## src/rtl/acm_config_loader_pkg.sv

```systemverilog
// Shared types and widths for the ACM configuration loader.
// The state list includes VERIFY, which is only reached when ACM_READBACK_VERIFY_EN is defined.
package acm_config_loader_pkg;

  localparam int ACM_AW    = 8;
  localparam int ACM_DW    = 8;
  localparam int WRCOUNT_W = 9;
  localparam int HOLD_W    = 4;

  typedef enum logic [2:0] {
    ST_IDLE   = 3'd0,
    ST_FETCH  = 3'd1,
    ST_WRITE  = 3'd2,
    ST_HOLD   = 3'd3,
    ST_VERIFY = 3'd4,
    ST_NEXT   = 3'd5
  } acm_state_e;

  // The hold timer reloads with N-1 so that HOLD lasts exactly N cycles.
  function automatic logic [HOLD_W-1:0] hold_load_value(input int hold_cycles);
    return HOLD_W'(hold_cycles - 1);
  endfunction

endpackage

```

## src/rtl/acm_config_loader_hold.sv

```systemverilog
// acm_hold_timer: 4-bit down-counter that measures the ACM settle time after each write.
module acm_hold_timer
  import acm_config_loader_pkg::*;
(
  input  logic              i_clk,
  input  logic              i_rst,
  input  logic              i_load,
  input  logic [HOLD_W-1:0] i_load_val,
  input  logic              i_en,
  output logic              o_expired
);

  logic [HOLD_W-1:0] r_count;

  // Load wins over decrement; the counter parks at zero.
  always_ff @(posedge i_clk or posedge i_rst) begin
    if (i_rst) begin
      r_count <= {HOLD_W{1'b0}};
    end else if (i_load) begin
      r_count <= i_load_val;
    end else if (i_en && (r_count != {HOLD_W{1'b0}})) begin
      r_count <= r_count - HOLD_W'(1);
    end
  end

  assign o_expired = (r_count == {HOLD_W{1'b0}});

endmodule

```

## src/rtl/acm_config_loader.sv

```systemverilog
// acm_config_loader: scans the ACM lookup table and writes each valid entry into the ACM.
// Define ACM_READBACK_VERIFY_EN to add a one-cycle readback compare after every write; ERROR flags mismatches.
module acm_config_loader
  import acm_config_loader_pkg::*;
#(
  parameter int FIRST_ADDR  = 0,
  parameter int LAST_ADDR   = 255,
  parameter int HOLD_CYCLES = 2
) (
  input  logic                 PCLK,
  input  logic                 RESET,
  input  logic                 START,
  output logic                 BUSY,
  output logic                 DONE,
  output logic [WRCOUNT_W-1:0] WRCOUNT,
  output logic [ACM_AW-1:0]    TBL_ADDR,
  input  logic [ACM_DW-1:0]    TBL_DATA,
  input  logic                 TBL_DO,
  output logic [ACM_AW-1:0]    ACMADDR,
  output logic [ACM_DW-1:0]    ACMWDATA,
  output logic                 ACMWEN,
  input  logic                 ACMREADY,
  input  logic [ACM_DW-1:0]    ACMRDATA,
  output logic                 ERROR
);

  localparam logic [ACM_AW-1:0] FIRST_A   = ACM_AW'(FIRST_ADDR);
  localparam logic [ACM_AW-1:0] LAST_A    = ACM_AW'(LAST_ADDR);
  localparam logic [HOLD_W-1:0] HOLD_LOAD = hold_load_value(HOLD_CYCLES);

`ifdef ACM_READBACK_VERIFY_EN
  localparam acm_state_e POST_HOLD = ST_VERIFY;
`else
  localparam acm_state_e POST_HOLD = ST_NEXT;
`endif

  acm_state_e           r_state;
  logic [ACM_AW-1:0]    r_addr;
  logic [ACM_AW-1:0]    r_acmaddr;
  logic [ACM_DW-1:0]    r_acmwdata;
  logic [WRCOUNT_W-1:0] r_wrcount;
  logic                 r_busy;
  logic                 r_done;
  logic                 r_wen_arm;
  logic                 w_write_fire;
  logic                 w_hold_en;
  logic                 w_hold_expired;

  // The strobe is a dedicated WRITE-state flop gated by ready, so a write is
  // accepted in the very cycle ACMREADY is seen and reset kills it at once.
  assign w_write_fire = r_wen_arm & ACMREADY;
  assign w_hold_en    = (r_state == ST_HOLD);

  acm_hold_timer u_hold_timer (
    .i_clk      (PCLK),
    .i_rst      (RESET),
    .i_load     (w_write_fire),
    .i_load_val (HOLD_LOAD),
    .i_en       (w_hold_en),
    .o_expired  (w_hold_expired)
  );

`ifdef ACM_READBACK_VERIFY_EN
  logic r_error;
`endif

  // Scan sequencer: one table entry per FETCH..NEXT pass.
  always_ff @(posedge PCLK or posedge RESET) begin
    if (RESET) begin
      r_state    <= ST_IDLE;
      r_addr     <= FIRST_A;
      r_acmaddr  <= {ACM_AW{1'b0}};
      r_acmwdata <= {ACM_DW{1'b0}};
      r_wrcount  <= {WRCOUNT_W{1'b0}};
      r_busy     <= 1'b0;
      r_done     <= 1'b0;
      r_wen_arm  <= 1'b0;
`ifdef ACM_READBACK_VERIFY_EN
      r_error    <= 1'b0;
`endif
    end else begin
      case (r_state)
        ST_IDLE: begin
          if (START) begin
            r_addr    <= FIRST_A;
            r_wrcount <= {WRCOUNT_W{1'b0}};
            r_done    <= 1'b0;
            r_busy    <= 1'b1;
`ifdef ACM_READBACK_VERIFY_EN
            r_error   <= 1'b0;
`endif
            r_state   <= ST_FETCH;
          end
        end
        ST_FETCH: begin
          r_acmaddr  <= r_addr;
          r_acmwdata <= TBL_DATA;
          if (TBL_DO) begin
            r_wen_arm <= 1'b1;
            r_state   <= ST_WRITE;
          end else begin
            r_state   <= ST_NEXT;
          end
        end
        ST_WRITE: begin
          if (ACMREADY) begin
            r_wen_arm <= 1'b0;
            r_wrcount <= r_wrcount + WRCOUNT_W'(1);
            r_state   <= ST_HOLD;
          end
        end
        ST_HOLD: begin
          if (w_hold_expired) begin
            r_state <= POST_HOLD;
          end
        end
`ifdef ACM_READBACK_VERIFY_EN
        ST_VERIFY: begin
          if (ACMRDATA != r_acmwdata) begin
            r_error <= 1'b1;
          end
          r_state <= ST_NEXT;
        end
`endif
        ST_NEXT: begin
          // Compare before incrementing so LAST_ADDR=255 never wraps.
          if (r_addr == LAST_A) begin
            r_busy  <= 1'b0;
            r_done  <= 1'b1;
            r_state <= ST_IDLE;
          end else begin
            r_addr  <= r_addr + ACM_AW'(1);
            r_state <= ST_FETCH;
          end
        end
        default: begin
          r_wen_arm <= 1'b0;
          r_busy    <= 1'b0;
          r_state   <= ST_IDLE;
        end
      endcase
    end
  end

`ifdef ACM_READBACK_VERIFY_EN
  assign ERROR = r_error;
`else
  logic w_unused_rdata;
  assign w_unused_rdata = ^ACMRDATA;
  assign ERROR          = 1'b0;
`endif

  assign BUSY     = r_busy;
  assign DONE     = r_done;
  assign WRCOUNT  = r_wrcount;
  assign TBL_ADDR = r_addr;
  assign ACMADDR  = r_acmaddr;
  assign ACMWDATA = r_acmwdata;
  assign ACMWEN   = w_write_fire;

endmodule

```

## config.mk

```make
export PLATFORM = ihp-sg13g2
export DESIGN_NAME = acm_config_loader
export DESIGN_NICKNAME = d
export VERILOG_FILES = /design/src/rtl/acm_config_loader_pkg.sv /design/src/rtl/acm_config_loader_hold.sv /design/src/rtl/acm_config_loader.sv
export SDC_FILE = /design/constraint.sdc
export NUM_CORES = 1
export LEC_CHECK = 0
export BUFFER_PORTS_ARGS = -buffer_cell sg13g2_buf_2
export CAP_MARGIN = 20
export CORE_ASPECT_RATIO = 0.9
export CORE_MARGIN = 17
export CORE_UTILIZATION = 50
export CTS_CLUSTER_SIZE = 4
export DETAILED_ROUTE_END_ITERATION = 10
export PLACE_DENSITY_LB_ADDON = 0.08
export RECOVER_POWER = 100
export SLEW_MARGIN = 20
export SYNTH_ARGS = -nofsm -noshare
export SYNTH_HDL_FRONTEND = slang
export SYNTH_SLANG_ARGS = --single-unit
```

## constraint.sdc

```tcl
create_clock -name PCLK -period 1.95 [get_ports PCLK]
set_clock_uncertainty 0.15 [all_clocks]
set_input_delay 0.195 -clock PCLK [delete_from_list [all_inputs] [get_ports PCLK]]
set_output_delay 0.195 -clock PCLK [all_outputs]
set_load 0.03 [all_outputs]
```

==> results.cfg, run 1 <==
[layout]
final_cell_area_mm2 = 0.00423
drive_gt1_frac = 0.0802
nFillCells = 366
area_delta_synth_final_pct = 15.5
nets = 280
diodes = 0
finalCoreUtilization = 0.623
final_cell_mix = 52 x buf_1, 43 x dfrbpq_1, 17 x mux2_1, 16 x nor2_1, 16 x a21oi_1
layout_commonest_cell = buf_1

[floorplan]
dieWidth_um = 124
start_util = 0.540
core_area_mm2 = 0.00679
die_area_mm2 = 0.0143
die_y_um = 115
rows = 20
n_tap_cell = 0
ios = 58

[yosys]
synth_comb_area_leader = simple AND/OR/NAND/NOR gates
yosys.area.top_type = dfrbpq_1
synth_cell_types = 31
synth_cells = 189
yosysWarnings = 1
yosys.area_share.simple = 0.176
yosys.area.top_type_share = 0.575
synth.avg_cell_area_um2 = 19.4
synth_compound_area_frac = 0.0971
synth_xor_area_frac = 0.0198
ys_top_cells_by_area = dfrbpq_1 58%, mux2_1 7.9%, a21oi_1 4.0%
synth-seq-cells = 43
synth_nets = 210
synth.area.mux_share = 0.0847
synth_seq_area_share = 0.575
ys.flop_type = dfrbpq_1
netlist_area_mm2 = 0.00366

[clocking]
cts_tree = done
clock_path_buffers = 2
htree_levels = 3
clock-root-buffer = buf_4
ctsResizeCount = 0
cts_sinks = 43
clk_latency_ns = 0.23
clkTransAtPathRegs_ns = 0.05
post-cts-setup-buffers = 0
cts_made_buffers = 9

[hold_path]
hp-class = in2reg
hold_depth = 2

[timing]
min_period_over_period = 0.832
worst_pin_slew_ns = 0.484
setup_viol = 0
fanout_violations = 0
fin_crit_ns = 1.62
rsz0062_at_grt = false
fin_tns_setup_ns = 0
maxSlewViolCount = 0
relSlewSlack = 0.807
final-hold-violation-count = 0
fmax_mhz = 616

[global_routing]
grt_max_degree = 9
grt_usage = 0.0673
grt_pass1_wl_um = 10400
grt_overflow_total = 0
antenna_found_initial = 0
grt_pass1_vias = 1632

[setup_path]
critPathKind = reg2reg
critPathMaxFanout = 8
crit_path_start_kind = flip-flop
required_ns = 1.91
worstPathArrival_ns = 1.59
crit_path_end_kind = flip-flop
rr_worst_depth = 5

[power]
p_leak_nw = 178
worst_ir_drop_vdd_uv = 7960
total_power_mw = 3.11
p_per_area_mw_per_mm2 = 735

[route]
first_iter_violations = 76
vias = 1609
drc = 0
routed_wl_um = 6590
antenna_left = 0
wl_per_cell_um = 25.2
firstDrtPassIters = 4
vias_per_cell = 6.14

[placement]
place_hpwl_um = 5150
post_dp_cell_area_mm2 = 0.00410
io_buffers = 48
gp_congestion = 0.480

[run]
max_cap_viol_count = 0

[status]
status = finished clean
-- report_power, final --
group	switching (mW)	total (mW)	internal (mW)
Clock	0.195	0.372	0.177
Sequential	0.147	1.75	1.60
Combinational	0.597	0.987	0.389
-- worst paths after layout --
kind,slack [ns],start,to
worst max-delay path,0.33,r_state[0]$_DFFE_PP0P_,ACMWDATA[5]$_DFFE_PP0P_
worst max register to register,0.33,r_state[0]$_DFFE_PP0P_,ACMWDATA[5]$_DFFE_PP0P_
min in group asynchronous,0.06,RESET,ACMWDATA[2]$_DFFE_PP0P_
max in group asynchronous,1.06,RESET,WRCOUNT[6]$_DFFE_PP0P_
worst min register to register,0.14,u_hold_timer.r_count[3]$_DFFE_PP0P_,u_hold_timer.r_count[3]$_DFFE_PP0P_
worst min-delay path,0.01,TBL_DATA[1],ACMWDATA[1]$_DFFE_PP0P_
-- cell families after synthesis --
| group | Yosys count |
|---|---|
| AOI/OAI and AO/OA | 36 |
| buffers and inverters | 17 |
| muxes | 17 |
| DFF | 43 |
| other | 1 |
| xor gates and xnor gates | 5 |
| and+or+nand+nor | 70 |
-- Yosys cell counts, types with 2 or more instances --
cell type / instances
a21oi_1: 16
a221oi_1: 3
a22oi_1: 5
and2_1: 6
and3_1: 3
and4_1: 2
buf_1: 3
buf_8: 3
dfrbpq_1: 43
inv_1: 9
mux2_1: 16
nand2_1: 10
nand3_1: 5
nand3b_1: 3
nand4_1: 4
nor2_1: 16
nor2b_1: 5
nor3_1: 8
o21ai_1: 11
or2_1: 3
or3_1: 2
xnor2_1: 2
xor2_1: 3
-- area by class of cell --
type                       instances  area [um2]  area share
inverter                           9        49.0      0.0116
tie                                1        7.26     0.00172
clock buffer                       9         131      0.0309
sequential                        43        2110       0.498
timing repair buffer              67         535       0.127
clock inverter                     5        27.2     0.00644
multi-input combinational        128        1370       0.325
-- critical path, cell delays in order, from the launching register on --
cell      delay, ns
dfrbpq_1       0.22
inv_1          0.09
nor3_1         0.40
buf_1          0.30
buf_1          0.17
mux2_1         0.18
-- routing by layer --
metal	vias up	GRT usage	wire, um	part of all wire
Metal5	-	0	0	0
Metal1	839	-	-	-
Metal2	730	0.179	3570	0.54
Metal3	40	0.102	2900	0.44
Metal4	0	0	127	0.019
-- state kept, by name, summed over array words and instances (netlist names) --
| signal | cells |
|---|---|
| r_wen_arm | 1 |
| DONE | 1 |
| WRCOUNT | 9 |
| r_state | 3 |
| BUSY | 1 |
| ACMWDATA | 8 |
| ACMADDR | 8 |
| u_hold_timer.r_count | 4 |
| TBL_ADDR | 8 |
-- per-stage QoR --
stage | worst slack (ns) | hold WS [ns] | instances
finish | 0.328 | 0.0123 | 262
global route | 0.214 | 0.000599 | 262
CTS | 0.537 | 0.00747 | 260
detailed placement | 0.569 | 0.132 | 245
global placement | 0.589 | 0.130 | 245
floorplan | 0.647 | 0.115 | 189
-- timing repair --
item                                    4_1_cts  5_1_grt
endpoints found under the setup margin        0        0
hold buffers                                  1        2
endpoints found under the hold margin         1        2
Note: power is estimated with default switching activity, not from simulation.
==> run 2, diff against run 1 <==
Settings changed: CORE_UTILIZATION 50 to 48.
Clock period 1.95 ns to 1.4 ns, I/O delays scaled along.
==> run 2 against run 1 <==
Against the previous run:
- register-to-register slack got worse by 0.21 ns
- critical path depth decreased by 1
- sequential share of layout area shrank 1.2 points
- clock power grew 40%
- first-iteration DRC count grew 45%
- flip-flop and latch count did not move
- design area rose by 2.4%
- largest power group unchanged
==> results.cfg, run 2 (synthesis gave the netlist of run 1 again) <==
[clocking]
cts_made_buffers = 9
clock_path_buffers = 2
post-cts-setup-buffers = 0
cts_tree = done
clock-root-buffer = buf_4
htree_levels = 3
clk_latency_ns = 0.23
clkTransAtPathRegs_ns = 0.04
cts_sinks = 43

[global_routing]
antenna_found_initial = 0
grt_usage = 0.0680
grt_pass1_wl_um = 11100
grt_max_degree = 9
grt_overflow_total = 0
grt_pass1_vias = 1648

[setup_path]
worstReg2RegEnd = TBL_ADDR[5]$_DFFE_PP0P_
startpoint = r_state[1]$_DFFE_PP0P_
rr_worst_depth = 4
worstPathArrival_ns = 1.22
reg2reg_slack_ns = 0.11
crit_end = TBL_ADDR[5]$_DFFE_PP0P_
crit_path_start_kind = flip-flop
required_ns = 1.34
critPathMaxFanout = 6
crit_path_end_kind = flip-flop
critPathKind = reg2reg
rr_startpoint = r_state[1]$_DFFE_PP0P_

[layout]
largest_reg_flops = 9
nFillCells = 384
final_cell_mix = 54 x buf_1, 43 x dfrbpq_1, 17 x mux2_1, 16 x nor2_1, 16 x a21oi_1
instances_no_fill = 269
drive_gt1_frac = 0.0743
diodes = 0
nets = 287
layout_commonest_cell = buf_1
finalCoreUtilization = 0.595
final_cell_area_mm2 = 0.00433
area_delta_synth_final_pct = 18.3

[timing]
relSlewSlack = 0.887
fmax_mhz = 778
fin_crit_ns = 1.29
setup_viol = 0
rsz0062_at_grt = false
maxSlewViolCount = 0
worst_pin_slew_ns = 0.284
layout_setup_ws_ns = 0.115
fin_tns_setup_ns = 0
timing.hold.ws_ns = 0.0869
fanout_violations = 0
min_period_over_period = 0.918
final-hold-violation-count = 0

[run]
max_cap_viol_count = 0

[hold_path]
hp-class = in2async

[status]
status = finished clean

[placement]
dp_cells = 246
post_dp_cell_area_mm2 = 0.00411
dp_slack_ns = 0.172
io_buffers = 48
place_hpwl_um = 5020
gp_congestion = 0.501

[power]
combPwrFrac = 0.320
power.switching_mw = 1.32
p_leak_nw = 207
swShare = 0.303
p_seq_frac = 0.560
worst_ir_drop_vdd_uv = 7170
clkPwrFrac = 0.119
total_power_mw = 4.35
p_per_area_mw_per_mm2 = 1000
internal_power_mw = 3.03

[floorplan]
n_tap_cell = 0
rows = 21
start_util = 0.503
die_y_um = 117
dieWidth_um = 126
core_area_mm2 = 0.00728
die_area_mm2 = 0.0147
ios = 58

[route]
routed_wl_um = 6780
wl_per_cell_um = 25.2
first_iter_violations = 110
drc = 0
antenna_left = 0
vias = 1650
vias_per_cell = 6.13
firstDrtPassIters = 4
run 2: cell count changes in the layout (fill, tap and decap cells not counted), sizes merged:
cell	before	now
buf	73	74
dlygate4sd3	3	9
run 2: worst max-delay path: stages, from the launching register on:
cell and delay (ns):
dfrbpq_1 0.23, nand3b_1 0.28, nor2_1 0.26, a21oi_1 0.12
a221oi_1 0.11
run 2: what timing repair did:
action,4_1_cts,5_1_grt
hold endpoints to repair,10,0
gates resized for setup,0,0
endpoints found under the setup margin,0,0
hold buffers,9,0
run 2: how the worst min path moves through the flow:
| stage | start | endpoint | slack (ns) | depth (start not counted) |
|---|---|---|---|---|
| 5_1_grt | ACMREADY | r_wen_arm$_DFFE_PP0P_ | 0.07 | 4 |
| 3_3_place_gp | u_hold_timer.r_count[3]$_DFFE_PP0P_ | u_hold_timer.r_count[3]$_DFFE_PP0P_ | 0.13 | 2 |
| 3_5_place_dp | u_hold_timer.r_count[3]$_DFFE_PP0P_ | u_hold_timer.r_count[3]$_DFFE_PP0P_ | 0.13 | 2 |
| 6_report | RESET | r_state[0]$_DFFE_PP0P_ | 0.09 | 2 |
| 4_1_cts | START | r_state[0]$_DFFE_PP0P_ | 0.07 | 5 |
| 2_1_floorplan | TBL_DO | r_state[2]$_DFFE_PP0P_ | 0.11 | 3 |
run 2: area by class of cell:
class,count,area [um2],share of cell area
Clock buffer,9,131,0.0302
Clock inverter,5,27.2,0.00628
Inverter,9,49.0,0.0113
Multi-Input combinational cell,128,1370,0.317
Sequential cell,43,2110,0.486
Tie cell,1,7.26,0.00168
Timing Repair Buffer,74,639,0.147
run 2: power by group through the flow:
stage               Clock [mW]  Combinational [mW]  Sequential [mW]
finish                   0.520                1.39             2.44
global route             0.588                1.53             2.48
CTS                      0.535                1.48             2.45
detailed placement           0                1.46             2.46
global placement             0                1.43             2.45
floorplan                    0               0.819             2.71
run 2: per-layer routing:
| layer | vias to the layer above | global-route usage | routed length [um] |
|---|---|---|---|
| Metal1 | 853 | - | - |
| Metal2 | 752 | 0.182 | 3830 |
| Metal3 | 43 | 0.100 | 2800 |
| Metal4 | 2 | 0 | 138 |
| Metal5 | - | 0 | 7 |
==> run 3, diff against run 2 <==
Settings changed: SETUP_SLACK_MARGIN from default to 0.3.
==> run 3 against run 2 <==
Against the previous run:
- sequential power is essentially flat
- sequential share of layout area decreased by 2.4 points
- wire length rose by 6.4%
- worst hold slack improved by 0.00078 ns
- design area is 5.8% higher
- die area unchanged
- fmax increased by 6.0%
- final cell count is 7.8% higher
- critical path depth is 1 higher
- clock power is essentially flat
- power rose by 4.0%
- utilization is 3.5 points higher
- critical endpoint is now WRCOUNT[2]$_DFFE_PP0P_
- highest routed layer is now Metal4
==> results.cfg, run 3 (synthesis gave the netlist of run 1 again) <==
[global_routing]
grt_max_degree = 9
grt_overflow_total = 0
grt_pass1_vias = 1727
grt_pass1_wl_um = 11200
grt_usage = 0.0692
antenna_found_initial = 0

[status]
status = finished clean

[layout]
final_cell_mix = 69 x buf_1, 35 x dfrbpq_1, 16 x mux2_1, 15 x nor2_1, 15 x buf_2
instances_no_fill = 290
finalCoreUtilization = 0.630
largest_reg_flops = 9
drive_gt1_frac = 0.152
nets = 308
diodes = 0
layout_commonest_cell = buf_1
area_delta_synth_final_pct = 25.2

[route]
routed_wl_um = 7210
vias_per_cell = 5.92
vias = 1718
first_iter_violations = 82
firstDrtPassIters = 4
wl_per_cell_um = 24.9
antenna_left = 0
drc = 0

[setup_path]
path_buf_inv = 1
worstPathArrival_ns = 1.16
critical_path.slowest_cell = dfrbpq_2
cp_cell_sequence = nor2_1 -> buf_1 -> nand4_1 -> xor2_1 -> nor2_1
critPathKind = reg2reg
critPathMaxFanout = 7
crit_family = simple AND/OR/NAND/NOR gates
path_common_cell = nor2_1
crit_path_end_kind = flip-flop
cpPeakStageDelay_ns = 0.21
required_ns = 1.35
crit_path_start_kind = flip-flop

[hold_path]
hp-class = in2async

[floorplan]
die_y_um = 117
start_util = 0.503
die_area_mm2 = 0.0147
core_area_mm2 = 0.00728
n_tap_cell = 0
ios = 58
rows = 21
dieWidth_um = 126

[timing]
fanout_violations = 0
fin_tns_setup_ns = 0
fmax_mhz = 825
maxSlewViolCount = 0
worst_pin_slew_ns = 0.269
relSlewSlack = 0.893
fin_crit_ns = 1.21
rsz0062_at_grt = true
setup_viol = 0
final-hold-violation-count = 0
min_period_over_period = 0.866

[clocking]
clkTransAtPathRegs_ns = 0.04
clk_latency_ns = 0.23
cts_sinks = 43
cts_tree = done
clock_path_buffers = 2
htree_levels = 3
clock-root-buffer = buf_4
cts_made_buffers = 9

[power]
p_leak_nw = 190
worst_ir_drop_vdd_uv = 7010
p_per_area_mw_per_mm2 = 987
total_power_mw = 4.53

[placement]
io_buffers = 48
gp_congestion = 0.496
place_hpwl_um = 5190
dp_cells = 249

[run]
max_cap_viol_count = 0
[run 3: cell types whose count changed in the layout (fill, tap and decap cells not counted), sizes merged]
| cell | before | now |
|---|---|---|
| buf | 74 | 95 |
[run 3: power by group]
| group | total (mW) | switching, mW | internal [mW] |
|---|---|---|---|
| Combinational | 1.55 | 0.903 | 0.642 |
| Clock | 0.519 | 0.272 | 0.247 |
| Sequential | 2.46 | 0.209 | 2.25 |
[run 3: through the flow]
| step | hold WS, ns | instance area [um2] | setup slack (ns) |
|---|---|---|---|
| 5_1_grt | 0.0787 | 4580 | 0.127 |
| 2_1_floorplan | 0.113 | 3680 | 0.268 |
| 6_report | 0.0877 | 4580 | 0.188 |
| 3_3_place_gp | 0.130 | 4150 | 0.164 |
| 3_5_place_dp | 0.130 | 4150 | 0.0910 |
| 4_1_cts | 0.0109 | 4550 | 0.299 |
[run 3: cell type report]
| cell class | instances | area, um2 |
|---|---|---|
| clock inverters | 5 | 27.2 |
| multi-input cells | 128 | 1420 |
| flip-flops and latches | 43 | 2120 |
| clock buffers | 9 | 131 |
| repair buffers | 95 | 822 |
| fillers | 402 | 2690 |
| tie cells | 1 | 7.26 |
| inverters | 9 | 61.7 |
[run 3: final timing paths]
check,slack (ns),start,cells past startpoint,endpoint
worst max-delay path,0.19,r_state[0]$_DFFE_PP0P_,5,WRCOUNT[2]$_DFFE_PP0P_
worst min-delay path,0.09,RESET,2,u_hold_timer.r_count[0]$_DFFE_PP0P_
worst max register to register,0.19,r_state[0]$_DFFE_PP0P_,5,WRCOUNT[2]$_DFFE_PP0P_
worst min register to register,0.16,u_hold_timer.r_count[3]$_DFFE_PP0P_,2,u_hold_timer.r_count[3]$_DFFE_PP0P_
max in group asynchronous,0.48,RESET,4,TBL_ADDR[5]$_DFFE_PP0P_
min in group PCLK,0.09,START,5,r_state[0]$_DFFE_PP0P_
[run 3: what timing repair did]
action                                  CTS  global route
endpoints found under the setup margin   39            31
resized for setup                        15            19
setup buffers                             5            13
pin swaps                                 5             9
hold buffers                              9             0
hold endpoints to repair                 10             0
[run 3: layer usage]
layer / GRT usage / wire [um] / share of wire
Metal2: 0.183 / 4050 / 0.56
Metal3: 0.102 / 2920 / 0.41
Metal5: 0 / 0 / 0
Metal4: 0.00222 / 242 / 0.034
